<file path="src/rtl/firefly_pkg.sv">
// Shared types and nominal 50 MHz timing constants for the firefly stages.
package firefly_pkg;

    localparam int unsigned SENTINEL_WIDTH_CYC = 15000;
    localparam int unsigned PULSE_TOL_CYC      = 1000;
    localparam int unsigned PULSE_MIN_CYC      = SENTINEL_WIDTH_CYC - PULSE_TOL_CYC;
    localparam int unsigned PULSE_MAX_CYC      = SENTINEL_WIDTH_CYC + PULSE_TOL_CYC;
    localparam int unsigned DELAY_CYC_NOM      = 25000;
    localparam int unsigned ON_CYC_NOM         = 10000;
    localparam int unsigned OFF_CYC_NOM        = 10000;
    localparam int unsigned FLASH_NUM_NOM      = 3;
    localparam int unsigned CNT_W_NOM          = 16;
    localparam int unsigned FLASH_CNT_W        = 4;
    localparam int unsigned STAT_W             = 8;

    typedef enum logic [2:0] {
        ST_IDLE      = 3'd0,
        ST_MEASURE   = 3'd1,
        ST_LOCKOUT   = 3'd2,
        ST_DELAY     = 3'd3,
        ST_FLASH_ON  = 3'd4,
        ST_FLASH_OFF = 3'd5
    } worker_state_e;

endpackage

</file>
<file path="src/rtl/firefly_worker_if.sv">
// Pulse-in / flash-out bundle between the sentinel side and the firefly worker.
interface firefly_worker_if;
    import firefly_pkg::*;

    logic              f1;
    logic              f2;
    logic              busy;
    logic              err;
    logic              done;
    logic [STAT_W-1:0] resp_cnt;
    logic [STAT_W-1:0] err_cnt;

    modport master (output f1, input f2, busy, err, done, resp_cnt, err_cnt);
    modport slave  (input f1, output f2, busy, err, done, resp_cnt, err_cnt);
endinterface

</file>
<file path="src/rtl/firefly_sync.sv">
// Two-flop synchroniser for an asynchronous pulse, plus a delay flop for edge strobes.
module firefly_sync (
    input  logic clk,
    input  logic rst_n,
    input  logic async_in,
    output logic f1_s,
    output logic rise,
    output logic fall
);

    logic meta_q;
    logic sync_q;
    logic dly_q;

    always_ff @(posedge clk or negedge rst_n) begin
        if (!rst_n) begin
            meta_q <= 1'b0;
            sync_q <= 1'b0;
            dly_q  <= 1'b0;
        end else begin
            meta_q <= async_in;
            sync_q <= meta_q;
            dly_q  <= sync_q;
        end
    end

    // Strobes decode registered bits only, so they are glitch-free.
    assign f1_s = sync_q;
    assign rise = sync_q & ~dly_q;
    assign fall = ~sync_q & dly_q;

endmodule

</file>
<file path="src/rtl/firefly_worker.sv">
// Firefly worker: validates the sentinel pulse width and answers with a flash burst.
// Optional FIREFLY_WORKER_ERR_CNT_EN builds the rejected-pulse counter err_cnt.
module firefly_worker
    import firefly_pkg::*;
#(
    parameter int unsigned PULSE_MIN = PULSE_MIN_CYC,
    parameter int unsigned PULSE_MAX = PULSE_MAX_CYC,
    parameter int unsigned DELAY_CYC = DELAY_CYC_NOM,
    parameter int unsigned ON_CYC    = ON_CYC_NOM,
    parameter int unsigned OFF_CYC   = OFF_CYC_NOM,
    parameter int unsigned FLASH_NUM = FLASH_NUM_NOM,
    parameter int unsigned CNT_W     = CNT_W_NOM
) (
    input  logic             clk,
    input  logic             rst_n,
    firefly_worker_if.slave  bus
);

    logic f1_s;
    logic rise;
    logic fall;

    firefly_sync u_sync (
        .clk      (clk),
        .rst_n    (rst_n),
        .async_in (bus.f1),
        .f1_s     (f1_s),
        .rise     (rise),
        .fall     (fall)
    );

    worker_state_e          state_q, state_nxt;
    logic [CNT_W-1:0]       cnt_q, cnt_nxt;
    logic [FLASH_CNT_W-1:0] flash_q, flash_nxt;
    logic [STAT_W-1:0]      resp_q, resp_nxt;
    logic                   f2_q, f2_nxt;
    logic                   busy_q, busy_nxt;
    logic                   err_q, err_nxt;
    logic                   done_q, done_nxt;

    // State and output registers.
    always_ff @(posedge clk or negedge rst_n) begin
        if (!rst_n) begin
            state_q <= ST_IDLE;
            cnt_q   <= '0;
            flash_q <= '0;
            resp_q  <= '0;
            f2_q    <= 1'b0;
            busy_q  <= 1'b0;
            err_q   <= 1'b0;
            done_q  <= 1'b0;
        end else begin
            state_q <= state_nxt;
            cnt_q   <= cnt_nxt;
            flash_q <= flash_nxt;
            resp_q  <= resp_nxt;
            f2_q    <= f2_nxt;
            busy_q  <= busy_nxt;
            err_q   <= err_nxt;
            done_q  <= done_nxt;
        end
    end

    // Next state, shared counter and registered output values.
    always_comb begin
        state_nxt = state_q;
        cnt_nxt   = cnt_q;
        flash_nxt = flash_q;
        resp_nxt  = resp_q;
        err_nxt   = 1'b0;

        case (state_q)
            ST_IDLE: begin
                cnt_nxt   = '0;
                flash_nxt = '0;
                if (rise) begin
                    state_nxt = ST_MEASURE;
                    cnt_nxt   = CNT_W'(1);
                end
            end

            ST_MEASURE: begin
                if (fall) begin
                    cnt_nxt = '0;
                    if (cnt_q >= CNT_W'(PULSE_MIN)) begin
                        state_nxt = ST_DELAY;
                    end else begin
                        state_nxt = ST_IDLE;
                        err_nxt   = 1'b1;
                    end
                end else if (f1_s) begin
                    // Reaching PULSE_MAX+1 with the input still high is an overlong pulse.
                    if (cnt_q == CNT_W'(PULSE_MAX)) begin
                        state_nxt = ST_LOCKOUT;
                        cnt_nxt   = '0;
                        err_nxt   = 1'b1;
                    end else begin
                        cnt_nxt = cnt_q + CNT_W'(1);
                    end
                end
            end

            ST_LOCKOUT: begin
                if (!f1_s) begin
                    state_nxt = ST_IDLE;
                    cnt_nxt   = '0;
                end
            end

            ST_DELAY: begin
                if (cnt_q == CNT_W'(DELAY_CYC)) begin
                    state_nxt = ST_FLASH_ON;
                    cnt_nxt   = '0;
                end else begin
                    cnt_nxt = cnt_q + CNT_W'(1);
                end
            end

            ST_FLASH_ON: begin
                if (cnt_q == CNT_W'(ON_CYC - 1)) begin
                    state_nxt = ST_FLASH_OFF;
                    cnt_nxt   = '0;
                end else begin
                    cnt_nxt = cnt_q + CNT_W'(1);
                end
            end

            ST_FLASH_OFF: begin
                if (cnt_q == CNT_W'(OFF_CYC - 1)) begin
                    cnt_nxt   = '0;
                    flash_nxt = flash_q + FLASH_CNT_W'(1);
                    if (flash_q == FLASH_CNT_W'(FLASH_NUM - 1)) begin
                        state_nxt = ST_IDLE;
                        resp_nxt  = resp_q + STAT_W'(1);
                    end else begin
                        state_nxt = ST_FLASH_ON;
                    end
                end else begin
                    cnt_nxt = cnt_q + CNT_W'(1);
                end
            end

            default: begin
                state_nxt = ST_IDLE;
                cnt_nxt   = '0;
                flash_nxt = '0;
            end
        endcase

        f2_nxt   = (state_nxt == ST_FLASH_ON);
        busy_nxt = (state_nxt != ST_IDLE);
        // done covers the final cycle of the last OFF phase.
        done_nxt = (state_nxt == ST_FLASH_OFF) &&
                   (cnt_nxt == CNT_W'(OFF_CYC - 1)) &&
                   (flash_nxt == FLASH_CNT_W'(FLASH_NUM - 1));
    end

`ifdef FIREFLY_WORKER_ERR_CNT_EN
    logic [STAT_W-1:0] err_cnt_q;

    always_ff @(posedge clk or negedge rst_n) begin
        if (!rst_n) begin
            err_cnt_q <= '0;
        end else if (err_nxt) begin
            err_cnt_q <= err_cnt_q + STAT_W'(1);
        end
    end

    assign bus.err_cnt = err_cnt_q;
`else
    assign bus.err_cnt = '0;
`endif

    assign bus.f2       = f2_q;
    assign bus.busy     = busy_q;
    assign bus.err      = err_q;
    assign bus.done     = done_q;
    assign bus.resp_cnt = resp_q;

endmodule
</file>
<file path="src/flat_wrapper.sv">
// flat-port wrapper written by rule: the top's interface ports become plain ports
module firefly_worker_flat import firefly_pkg::*;
#(
    parameter int unsigned PULSE_MIN = PULSE_MIN_CYC,
    parameter int unsigned PULSE_MAX = PULSE_MAX_CYC,
    parameter int unsigned DELAY_CYC = DELAY_CYC_NOM,
    parameter int unsigned ON_CYC    = ON_CYC_NOM,
    parameter int unsigned OFF_CYC   = OFF_CYC_NOM,
    parameter int unsigned FLASH_NUM = FLASH_NUM_NOM,
    parameter int unsigned CNT_W     = CNT_W_NOM
)
  (clk, rst_n, bus_f1, bus_f2, bus_busy, bus_err, bus_done, bus_resp_cnt, bus_err_cnt);
  firefly_worker_if bus_i ();
  input  logic clk;
  input  logic rst_n;
  input wire logic [$bits(bus_i.f1)-1:0] bus_f1;
  output wire logic [$bits(bus_i.f2)-1:0] bus_f2;
  output wire logic [$bits(bus_i.busy)-1:0] bus_busy;
  output wire logic [$bits(bus_i.err)-1:0] bus_err;
  output wire logic [$bits(bus_i.done)-1:0] bus_done;
  output wire logic [$bits(bus_i.resp_cnt)-1:0] bus_resp_cnt;
  output wire logic [$bits(bus_i.err_cnt)-1:0] bus_err_cnt;
  assign bus_i.f1 = bus_f1;
  assign bus_f2 = bus_i.f2;
  assign bus_busy = bus_i.busy;
  assign bus_err = bus_i.err;
  assign bus_done = bus_i.done;
  assign bus_resp_cnt = bus_i.resp_cnt;
  assign bus_err_cnt = bus_i.err_cnt;
  firefly_worker #(.PULSE_MIN(PULSE_MIN), .PULSE_MAX(PULSE_MAX), .DELAY_CYC(DELAY_CYC), .ON_CYC(ON_CYC), .OFF_CYC(OFF_CYC), .FLASH_NUM(FLASH_NUM), .CNT_W(CNT_W)) u_core (.clk(clk), .rst_n(rst_n), .bus(bus_i));
endmodule
</file>
<file path="config.mk">
export PLATFORM = ihp-sg13g2
export DESIGN_NAME = firefly_worker_flat
export DESIGN_NICKNAME = d
export VERILOG_FILES = /design/src/rtl/firefly_pkg.sv /design/src/rtl/firefly_worker_if.sv /design/src/rtl/firefly_sync.sv /design/src/rtl/firefly_worker.sv /design/src/flat_wrapper.sv
export SDC_FILE = /design/constraint.sdc
export NUM_CORES = 1
export LEC_CHECK = 0
export BUFFER_PORTS_ARGS = -buffer_cell sg13g2_buf_1
export CORE_MARGIN = 20
export CORE_UTILIZATION = 35
export CTS_BUF_LIST = sg13g2_buf_16
export CTS_CLUSTER_DIAMETER = 100
export DETAILED_ROUTE_END_ITERATION = 10
export GPL_TIMING_DRIVEN = 0
export RECOVER_POWER = 100
export REMOVE_ABC_BUFFERS = 1
export SYNTH_ARGS = -nofsm -noshare
export SYNTH_HDL_FRONTEND = slang
export SYNTH_HIERARCHICAL = 1
export SYNTH_SLANG_ARGS = --single-unit
</file>
<file path="constraint.sdc">
create_clock -name clk -period 1.85 [get_ports clk]
set_input_delay 0.37 -clock clk [delete_from_list [all_inputs] [get_ports clk]]
set_output_delay 0.37 -clock clk [all_outputs]
set_load 0.03 [all_outputs]
</file>
==> flow_summary.yaml, run 1 <==
outcome:
  outcome: "finished, final reports clean"
sta:
  hold_viol_final: 0
  fin_skew_ns: 0.002473
  drv_fanout: 0
  worst_pin_slew_ns: 0.2838
  fmax_mhz: 560.5
  finalCriticalPeriod_ns: 1.784
  setup_viol: 0
  setup_ws_ns: 0.06601
  fin_hold_ws_ns: 0.1922
  tns_ns: 0
  slew_headroom_pct: 88.68
  slew_viol_final: 0
  fin_crit_sh_pct: 96.43
floorplanning:
  io_pins: 23
  rows: 29
  core_area_mm2: 0.01247
  die_width_um: 154.4
  die_h_um: 154.4
  tapCellCount: 0
  die-area_mm2: 0.02383
  initial_core_util_pct: 36.71
drt:
  drtPass1Iterations: 4
  drt_iter0_markers: 168
  post_drt_via_cell_ratio: 6.807
  drc: 0
  vias: 2573
  drt_wl_total_um: 9780
  wl_per_cell_um: 25.87
  final_antenna_net_count: 0
power:
  p_per_area_mw_per_mm2: 526.7
  power_mw: 2.850
  ir_drop_mv: 11.33
  p_leak_nw: 470.8
clock_network:
  cts_buffer_depth: 2
  h-tree-depth: 3
  cts.sinks: 38
  insertion_delay_ns: 0.16
  cts_inserted_buffers: 9
  cts_tree: "built"
  clkTransAtPathRegs_ns: 0.02
  root_buffer: "buf_16"
layout:
  syn_to_final_growth_pct: 18.19
  utilization_pct: 43.39
  n_antenna_cell: 0
  final_layout_size_suffix_gt1_share_pct: 10.58
  final_nets: 381
critical_path:
  path_cells: "nor4_2 > buf_1 > nand4_1 > or2_1 > a221oi_1 > a21oi_1 > a21o_1 > nand2b_1 > nor4_1"
  crit_path_max_fanout: 8
  crit_path_start_kind: "flop"
  worstPathRequired_ns: 1.86
  cp_slowest_cell: "a221oi_1"
  max_stage_delay_ns: 0.27
  endpoint_kind: "flop"
  crit_type: "reg2reg"
  critPathArrivalTime_ns: 1.79
placed_design:
  pre_cts_slack_ns: -0.2660
  dp_hpwl_um: 7213
  gp_congestion: 0.4788
  portBuffers: 14
global_routing:
  grt_max_degree: 9
  grt_overflow: 0
  antenna_found_initial: 0
  grt_pass1_wl_um: 14930
  grt_pass1_vias: 2398
  grt.total_usage_pct: 5.507
synthesis:
  syn_area_mm2: 0.004578
  ys_seq_area_share_pct: 40.67
  yosysUniqueCellTypes: 37
  synth-seq-cells: 38
  ys_top_cells_by_area: "dfrbpq_1 41%, o21ai_1 6.1%, nand2_1 4.8%, a21oi_1 4.6%, nor2_1 4.3%"
  synth_cells: 318
  yosys_warnings: 5
  post_synth.cell_area_avg_um2: 14.40
  yosys.area.top_type: "dfrbpq_1"
  yosysTopAreaCellShare_pct: 40.67
flow_run:
  max_cap_viol_count: 0
hold_path:
  hp-class: "reg2reg"
layout by cell type (no fill, tap or decap), types with 2 or more instances in the layout:
cell type / synthesis / routed
nor4_1: 6 / 3
nor3_2: 1 / 2
buf_16: 0 / 9
nor2_1: 27 / 24
buf_2: 1 / 7
nand3_1: 17 / 17
xor2_1: 3 / 3
nand3b_1: 3 / 3
buf_1: 16 / 53
a21o_2: 0 / 2
and2_1: 6 / 6
tielo: 1 / 8
inv_1: 14 / 16
a22oi_1: 8 / 8
and4_1: 4 / 4
or4_1: 2 / 2
nand4_1: 11 / 11
or2_1: 4 / 4
dfrbpq_1: 38 / 38
nand2_1: 30 / 30
nor2_2: 1 / 4
nor2b_1: 5 / 3
a21o_1: 13 / 11
xnor2_1: 6 / 6
a21oi_1: 23 / 22
buf_4: 1 / 2
nor2b_2: 0 / 2
nand2b_1: 15 / 14
mux2_1: 4 / 4
nor3_1: 9 / 8
a221oi_1: 3 / 3
o21ai_1: 31 / 31
nor4_2: 2 / 5
and3_1: 5 / 5
routing by layer:
metal	global-route usage (%)	wire length, um	up-vias
Metal1	-	-	1261
Metal2	13.54	4764	1194
Metal3	8.840	4443	116
Metal4	0.2314	567	2
Metal5	0	4	-
stage by stage:
| step | std cells | instance area [um2] |
|---|---|---|
| final | 378 | 5411 |
| after global placement | 318 | 4520 |
| after floorplan | 304 | 4418 |
| after CTS | 362 | 5255 |
| after global routing | 378 | 5411 |
| after detailed placement | 342 | 4694 |
registers in the layout (all words and copies together), names as in the netlist, 3 cells and up:
signal,flops
u_core/bus.resp_cnt,8
u_core/cnt_q,16
u_core/flash_q,4
u_core/state_q,3
path summary, 6_finish.rpt:
path,start,to,slack [ns],cells past startpoint
setup reg to reg,u_core/cnt_q[4]$_DFF_PN0_,u_core/bus.done$_DFF_PN0_,0.07,9
min in group asynchronous,rst_n,u_core/u_sync/f1_s$_DFF_PN0_,0.51,2
hold / removal,u_core/u_sync/meta_q$_DFF_PN0_,u_core/u_sync/f1_s$_DFF_PN0_,0.19,0
max in group asynchronous,rst_n,u_core/cnt_q[0]$_DFF_PN0_,0.91,4
setup / recovery,u_core/cnt_q[4]$_DFF_PN0_,u_core/bus.done$_DFF_PN0_,0.07,9
hold reg to reg,u_core/u_sync/meta_q$_DFF_PN0_,u_core/u_sync/f1_s$_DFF_PN0_,0.19,0
timing repair:
action	CTS	global route
gates resized for setup	13	11
cloned	0	0
endpoints found under the setup margin	3	4
pin swaps	5	14
hold buffers	0	0
setup buffers	9	16
cell usage after synthesis (all sizes together):
cell type,n
nor4,8
tielo,1
xor2,3
nand4,11
or4,2
mux2,4
and3,6
nand2b,15
a21oi,23
or3,2
nand3,17
nand3b,3
a22oi,8
nor2b,5
and4,5
and2,6
dfrbpq,38
a221oi,3
buf,21
nor3,10
nor2,28
or2,5
a21o,13
inv,14
nand2,30
o21ai,31
xnor2,6
worst max-delay path, delay by kind of cell (launching register included):
family                 cells  cell delay (ns)
DFF                        1             0.25
AOI/OAI and AO/OA          3             0.49
and+or+nand+nor            5             0.77
buffers and inverters      1             0.12
cell families (layout without fill, tap and decap cells):
logic type,count (synthesis),count (layout),synth area share [%]
simple gates,153,153,31.31
compound gates,78,78,17.16
flops,38,38,40.67
buf+inv,35,88,6.263
xor+xnor,9,9,2.854
mux,4,4,1.586
other cells,1,8,0.1586
cell type report:
| cell class | instances | area [um2] |
|---|---|---|
| fill | 751 | 7060 |
| clock inverter | 2 | 10.89 |
| multi-input combinational | 244 | 2495 |
| sequential | 38 | 1862 |
| clock buffer | 9 | 408.2 |
| timing repair buffer | 63 | 500.8 |
| inverter | 14 | 76.20 |
| tie | 8 | 58.06 |
power by group:
group          internal [mW]  switching, mW
Combinational          0.216          0.423
Clock                  0.708          0.272
Sequential              1.20         0.0318
No activity file was read; power rests on OpenSTA's default activity.
==> run 2, diff against run 1 <==
Settings changed: CORE_UTILIZATION 35 to 55, PLACE_DENSITY set to 0.76, SYNTH_HIERARCHICAL 1 to not set.
==> flow_summary.yaml, run 2 <==
drt:
  drt_wl_total_um: 9762
  final_antenna_net_count: 0
  wl_per_cell_um: 25.83
  drc: 0
  drtPass1Iterations: 4
  post_drt_via_cell_ratio: 6.828
  drt_iter0_markers: 201
  vias: 2581
sta:
  tns_ns: 0
  grt_setup_unrepaired: "no"
  fin_skew_ns: 0.004200
  fmax_mhz: 571.5
  hold_viol_final: 0
  setup_viol: 0
  fin_crit_sh_pct: 94.59
  finalCriticalPeriod_ns: 1.750
  worst_pin_slew_ns: 0.2587
  slew_viol_final: 0
  drv_fanout: 0
  slew_headroom_pct: 89.68
  fin_hold_ws_ns: 0.1860
global_routing:
  grt_pass1_wl_um: 14870
  antenna_found_initial: 0
  grt_max_degree: 9
  grt_pass1_vias: 2335
  grt_overflow: 0
  grt.total_usage_pct: 7.721
synthesis:
  yosysTopAreaCellShare_pct: 40.93
  post_synth.cell_area_avg_um2: 14.49
  yosys.area.top_type: "dfrbpq_1"
  yosys-top-cells-count: "38 x dfrbpq_1, 33 x nor2_1, 31 x nand2_1"
  synth_top_flop_cell: "dfrbpq_1"
  yosysMostFrequentCell: "dfrbpq_1"
  yosys_warnings: 1
  ys_top_cells_by_area: "dfrbpq_1 41%, o21ai_1 5.6%, nor2_1 5.3%, nand2_1 4.9%, a21oi_1 4.4%"
  synth_cells: 314
  ys_seq_area_share_pct: 40.93
  yosysUniqueCellTypes: 34
  syn_area_mm2: 0.004549
  synth-seq-cells: 38
layout:
  final_cell_mix: "55 x buf_1, 36 x dfrbpq_1, 31 x nor2_1, 31 x nand2_1, 28 x o21ai_1"
  n_antenna_cell: 0
  stdcell_count: 378
  utilization_pct: 68.16
  largest_reg_flops: 16
  final_common_cell: "buf_1"
  final_layout_size_suffix_gt1_share_pct: 10.05
  largest-register: "u_core.cnt_q"
  final_nets: 381
  syn_to_final_growth_pct: 18.19
critical_path:
  crit_path_start_kind: "flop"
  rr_worst_depth: 10
  endpoint_kind: "flop"
  critPathArrivalTime_ns: 1.79
  crit_type: "reg2reg"
  worstPathRequired_ns: 1.89
  crit_path_max_fanout: 8
power:
  ir_drop_mv: 3.513
  power_mw: 2.760
  p_leak_nw: 186.4
  p_per_area_mw_per_mm2: 513.4
floorplanning:
  die_h_um: 130.9
  io_pins: 23
  die-area_mm2: 0.01715
  initial_core_util_pct: 57.67
  tapCellCount: 0
  core_area_mm2: 0.007887
  die_width_um: 130.9
  rows: 23
outcome:
  outcome: "finished, final reports clean"
clock_network:
  h-tree-depth: 3
  hold_buffers: 0
  insertion_delay_ns: 0.16
  cts_tree: "built"
  root_buffer: "buf_16"
  cts.sinks: 38
  cts_buffer_depth: 2
  clkTransAtPathRegs_ns: 0.02
  cts_inserted_buffers: 9
hold_path:
  hp-class: "reg2reg"
  hold_depth: 0
placed_design:
  dp_hpwl_um: 6990
  gp_congestion: 0.4825
  portBuffers: 14
  place.detailed.instances: 338
flow_run:
  max_cap_viol_count: 0
-- run 2: cell types whose count changed after synthesis, sizes merged, moves of 4 or more --
| cell | previous run | this run |
|---|---|---|
| a21o | 13 | 8 |
| a221oi | 3 | 8 |
| and2 | 6 | 13 |
| and3 | 6 | 1 |
| nand2b | 15 | 11 |
| nand3 | 17 | 13 |
| nor2 | 28 | 34 |
-- run 2: critical path, cell delays in order, from the launching register on --
cell      delay (ns)
dfrbpq_1        0.18
buf_2           0.12
or4_1           0.20
nor4_2          0.17
and2_2          0.16
buf_2           0.10
nand4_1         0.22
nor2_2          0.11
and2_1          0.13
nand3_1         0.11
xnor2_1         0.12
-- run 2: power by group --
part,internal (mW),switching [mW],total (mW)
Combinational,0.203,0.343,0.545
Sequential,1.20,0.0412,1.24
Clock,0.708,0.269,0.978
Total,2.11,0.653,2.76
-- run 2: worst paths after layout --
kind	from	end	slack, ns
max	u_core.cnt_q[4]$_DFF_PN0_	u_core.bus.resp_cnt[7]$_DFFE_PN0P_	0.10
min	u_core.u_sync.meta_q$_DFF_PN0_	u_core.u_sync.f1_s$_DFF_PN0_	0.19
max reg2reg	u_core.cnt_q[4]$_DFF_PN0_	u_core.bus.resp_cnt[7]$_DFFE_PN0P_	0.10
min reg2reg	u_core.u_sync.meta_q$_DFF_PN0_	u_core.u_sync.f1_s$_DFF_PN0_	0.19
max in group asynchronous	rst_n	u_core.bus.resp_cnt[4]$_DFFE_PN0P_	0.71
min in group asynchronous	rst_n	u_core.u_sync.f1_s$_DFF_PN0_	0.60
-- run 2: logic make-up after synthesis --
logic type / after synthesis / share of synthesized area [%]
compound gates: 76 / 17.15
simple gates: 150 / 30.36
flops: 38 / 40.93
mux: 3 / 1.237
buf+inv: 36 / 6.981
other cells: 1 / 0.1596
xor+xnor: 10 / 3.191
-- run 2: metrics by stage --
stage	setup WS, ns	area, um2
final	0.1001	5376
after global placement	-0.2867	4460
after floorplan	0.1539	4358
after CTS	0.02099	5227
after global routing	0.001268	5376
after detailed placement	-0.3073	4641
-- run 2: routing by layer --
metal / global-route usage, % / share of wire [%] / wire length (um)
Metal5: 0 / 0 / 0
Metal4: 0.08174 / 8.3 / 810
Metal3: 11.47 / 43 / 4170
Metal2: 20.52 / 49 / 4781
-- run 2: what timing repair did --
item / 4_1_cts / 5_1_grt
resized for setup: 11 / 17
pin swaps: 9 / 15
endpoints found under the setup margin: 4 / 3
setup buffers: 18 / 12
gates cloned: 0 / 0
-- run 2: final cells by class --
type / count / area [um2]
clock inverters: 2 / 10.89
multi-input cells: 239 / 2390
repair buffers: 68 / 567.9
inverters: 14 / 76.20
flip-flops and latches: 38 / 1865
clock buffers: 9 / 408.2
tie cells: 8 / 58.06
fillers: 400 / 2511
==> run 3, diff against run 2 <==
Settings changed: CELL_PAD_IN_SITES_DETAIL_PLACEMENT set to 1, CELL_PAD_IN_SITES_GLOBAL_PLACEMENT set to 2, CORE_UTILIZATION 55 to 39, PLACE_DENSITY 0.76 to not set, PLACE_DENSITY_LB_ADDON set to 0.1.
==> flow_summary.yaml, run 3 (synthesized netlist as in run 2, its figures left out) <==
outcome:
  outcome: "finished, final reports clean"
clock_network:
  cts_tree: "built"
  cts_buffer_depth: 2
  cts.sinks: 38
  cts_inserted_buffers: 9
  h-tree-depth: 3
  clkTransAtPathRegs_ns: 0.02
  root_buffer: "buf_16"
  insertion_delay_ns: 0.16
floorplanning:
  core_area_mm2: 0.01097
  tapCellCount: 0
  io_pins: 23
  rows: 27
  initial_core_util_pct: 41.45
  die_width_um: 148.0
  die-area_mm2: 0.02190
  die_h_um: 148.0
power:
  power.share.switching_pct: 24.15
  net-switching-power_uw: 665.1
  p_comb_share_pct: 19.0
  ir_drop_mv: 8.083
  clockPowerShare_pct: 36.1
  power_frac_seq_pct: 44.9
  intPower_mw: 2.088
  p_leak_nw: 342.4
  p_per_area_mw_per_mm2: 511.9
sta:
  tns_ns: 0
  fin_crit_sh_pct: 93.22
  slew_headroom_pct: 87.05
  fin_skew_ns: 0.003534
  drv_fanout: 0
  fin_hold_ws_ns: 0.1975
  slew_viol_final: 0
  worst_pin_slew_ns: 0.3247
  finalCriticalPeriod_ns: 1.725
  hold_viol_final: 0
  setup_viol: 0
  fmax_mhz: 579.9
drt:
  vias: 2398
  drt_iter0_markers: 101
  drc: 0
  final_antenna_net_count: 0
  wl_per_cell_um: 28.89
  post_drt_via_cell_ratio: 6.412
  drt_wl_total_um: 10800
  drtPass1Iterations: 4
global_routing:
  grt_pass1_vias: 2499
  grt_max_degree: 9
  grt.total_usage_pct: 6.916
  antenna_found_initial: 0
  grt_overflow: 0
  grt_pass1_wl_um: 16720
layout:
  final_cell_mix: "46 x buf_1, 30 x nor2_1, 30 x nand2_1"
  final_common_cell: "buf_1"
  final_layout_size_suffix_gt1_share_pct: 14.17
  utilization_pct: 49.02
  largest_reg_flops: 16
  final_nets: 377
  n_antenna_cell: 0
  syn_to_final_growth_pct: 18.27
  largest-register: "u_core.cnt_q"
placed_design:
  portBuffers: 14
  gp_congestion: 0.5085
  dp_hpwl_um: 7987
critical_path:
  worstPathRequired_ns: 1.87
  endpoint_kind: "flop"
  crit_path_max_fanout: 8
  cp_slowest_cell: "nand4_1"
  crit_path_start_kind: "flop"
  path_buf_inv: 1
  crit_family: "simple AND/OR/NAND/NOR gates"
  max_stage_delay_ns: 0.23
  crit_top_cell: "nor4_2"
  critPathArrivalTime_ns: 1.74
  path_cells: "buf_8 > or4_1 > nor4_2 > and2_2 > xor2_1 > nand4_1 > nor4_2 > nand4_1 > nor4_2"
  crit_type: "reg2reg"
flow_run:
  max_cap_viol_count: 0
hold_path:
  hp-class: "reg2reg"
-- run 3: cell count changes in the layout (fill, tap and decap cells not counted), sizes merged --
cell / previous run / this run
buf: 77 / 73
-- run 3: path summary, 6_finish.rpt --
path,startpoint,endpoint,slack (ns),depth (start not counted)
hold / removal,u_core.u_sync.meta_q$_DFF_PN0_,u_core.u_sync.f1_s$_DFF_PN0_,0.20,0
max in group asynchronous,rst_n,u_core.bus.resp_cnt[6]$_DFFE_PN0P_,0.78,4
hold reg to reg,u_core.u_sync.meta_q$_DFF_PN0_,u_core.u_sync.f1_s$_DFF_PN0_,0.20,0
min in group asynchronous,rst_n,u_core.state_q[1]$_DFF_PN0_,0.79,3
setup reg to reg,u_core.cnt_q[4]$_DFF_PN0_,u_core.bus.done$_DFF_PN0_,0.13,9
setup / recovery,u_core.cnt_q[4]$_DFF_PN0_,u_core.bus.done$_DFF_PN0_,0.13,9
-- run 3: timing repair --
item	in CTS	in global routing
resized for setup	11	28
hold buffers	0	0
setup buffers	14	12
endpoints found under the setup margin	10	4
pin swaps	8	16
-- run 3: cell type report --
| type | instances | area [um2] |
|---|---|---|
| Tie cell | 8 | 58.06 |
| Inverter | 14 | 76.20 |
| Clock inverter | 2 | 10.89 |
| Fill cell | 779 | 5594 |
| Timing Repair Buffer | 64 | 547.9 |
| Sequential cell | 38 | 1878 |
| Multi-Input combinational cell | 239 | 2400 |
| Clock buffer | 9 | 408.2 |
-- run 3: routing by layer --
metal	GRT usage, %	wire [um]	up-vias
Metal4	0	282	4
Metal5	0	69	-
Metal3	11.41	4949	45
Metal1	-	-	1233
Metal2	16.90	5503	1116
-- run 3: metrics by stage --
step	power [mW]	cell area (um2)	std cells	worst slack, ns
2_1_floorplan	1.528	4358	299	0.1539
3_3_place_gp	1.666	4460	313	-0.5116
3_5_place_dp	1.705	4641	338	-0.4345
4_1_cts	2.732	5206	362	0.002074
5_1_grt	2.864	5380	374	-0.03077
6_report	2.754	5380	374	0.1255
-- run 3: power by group through the flow --
stage	sequential (mW)	clock [mW]	combinational, mW
floorplan	1.28	0	0.249
global placement	1.30	0	0.367
detailed placement	1.23	0	0.477
CTS	1.23	1.01	0.495
global route	1.24	1.04	0.578
finish	1.24	0.993	0.523
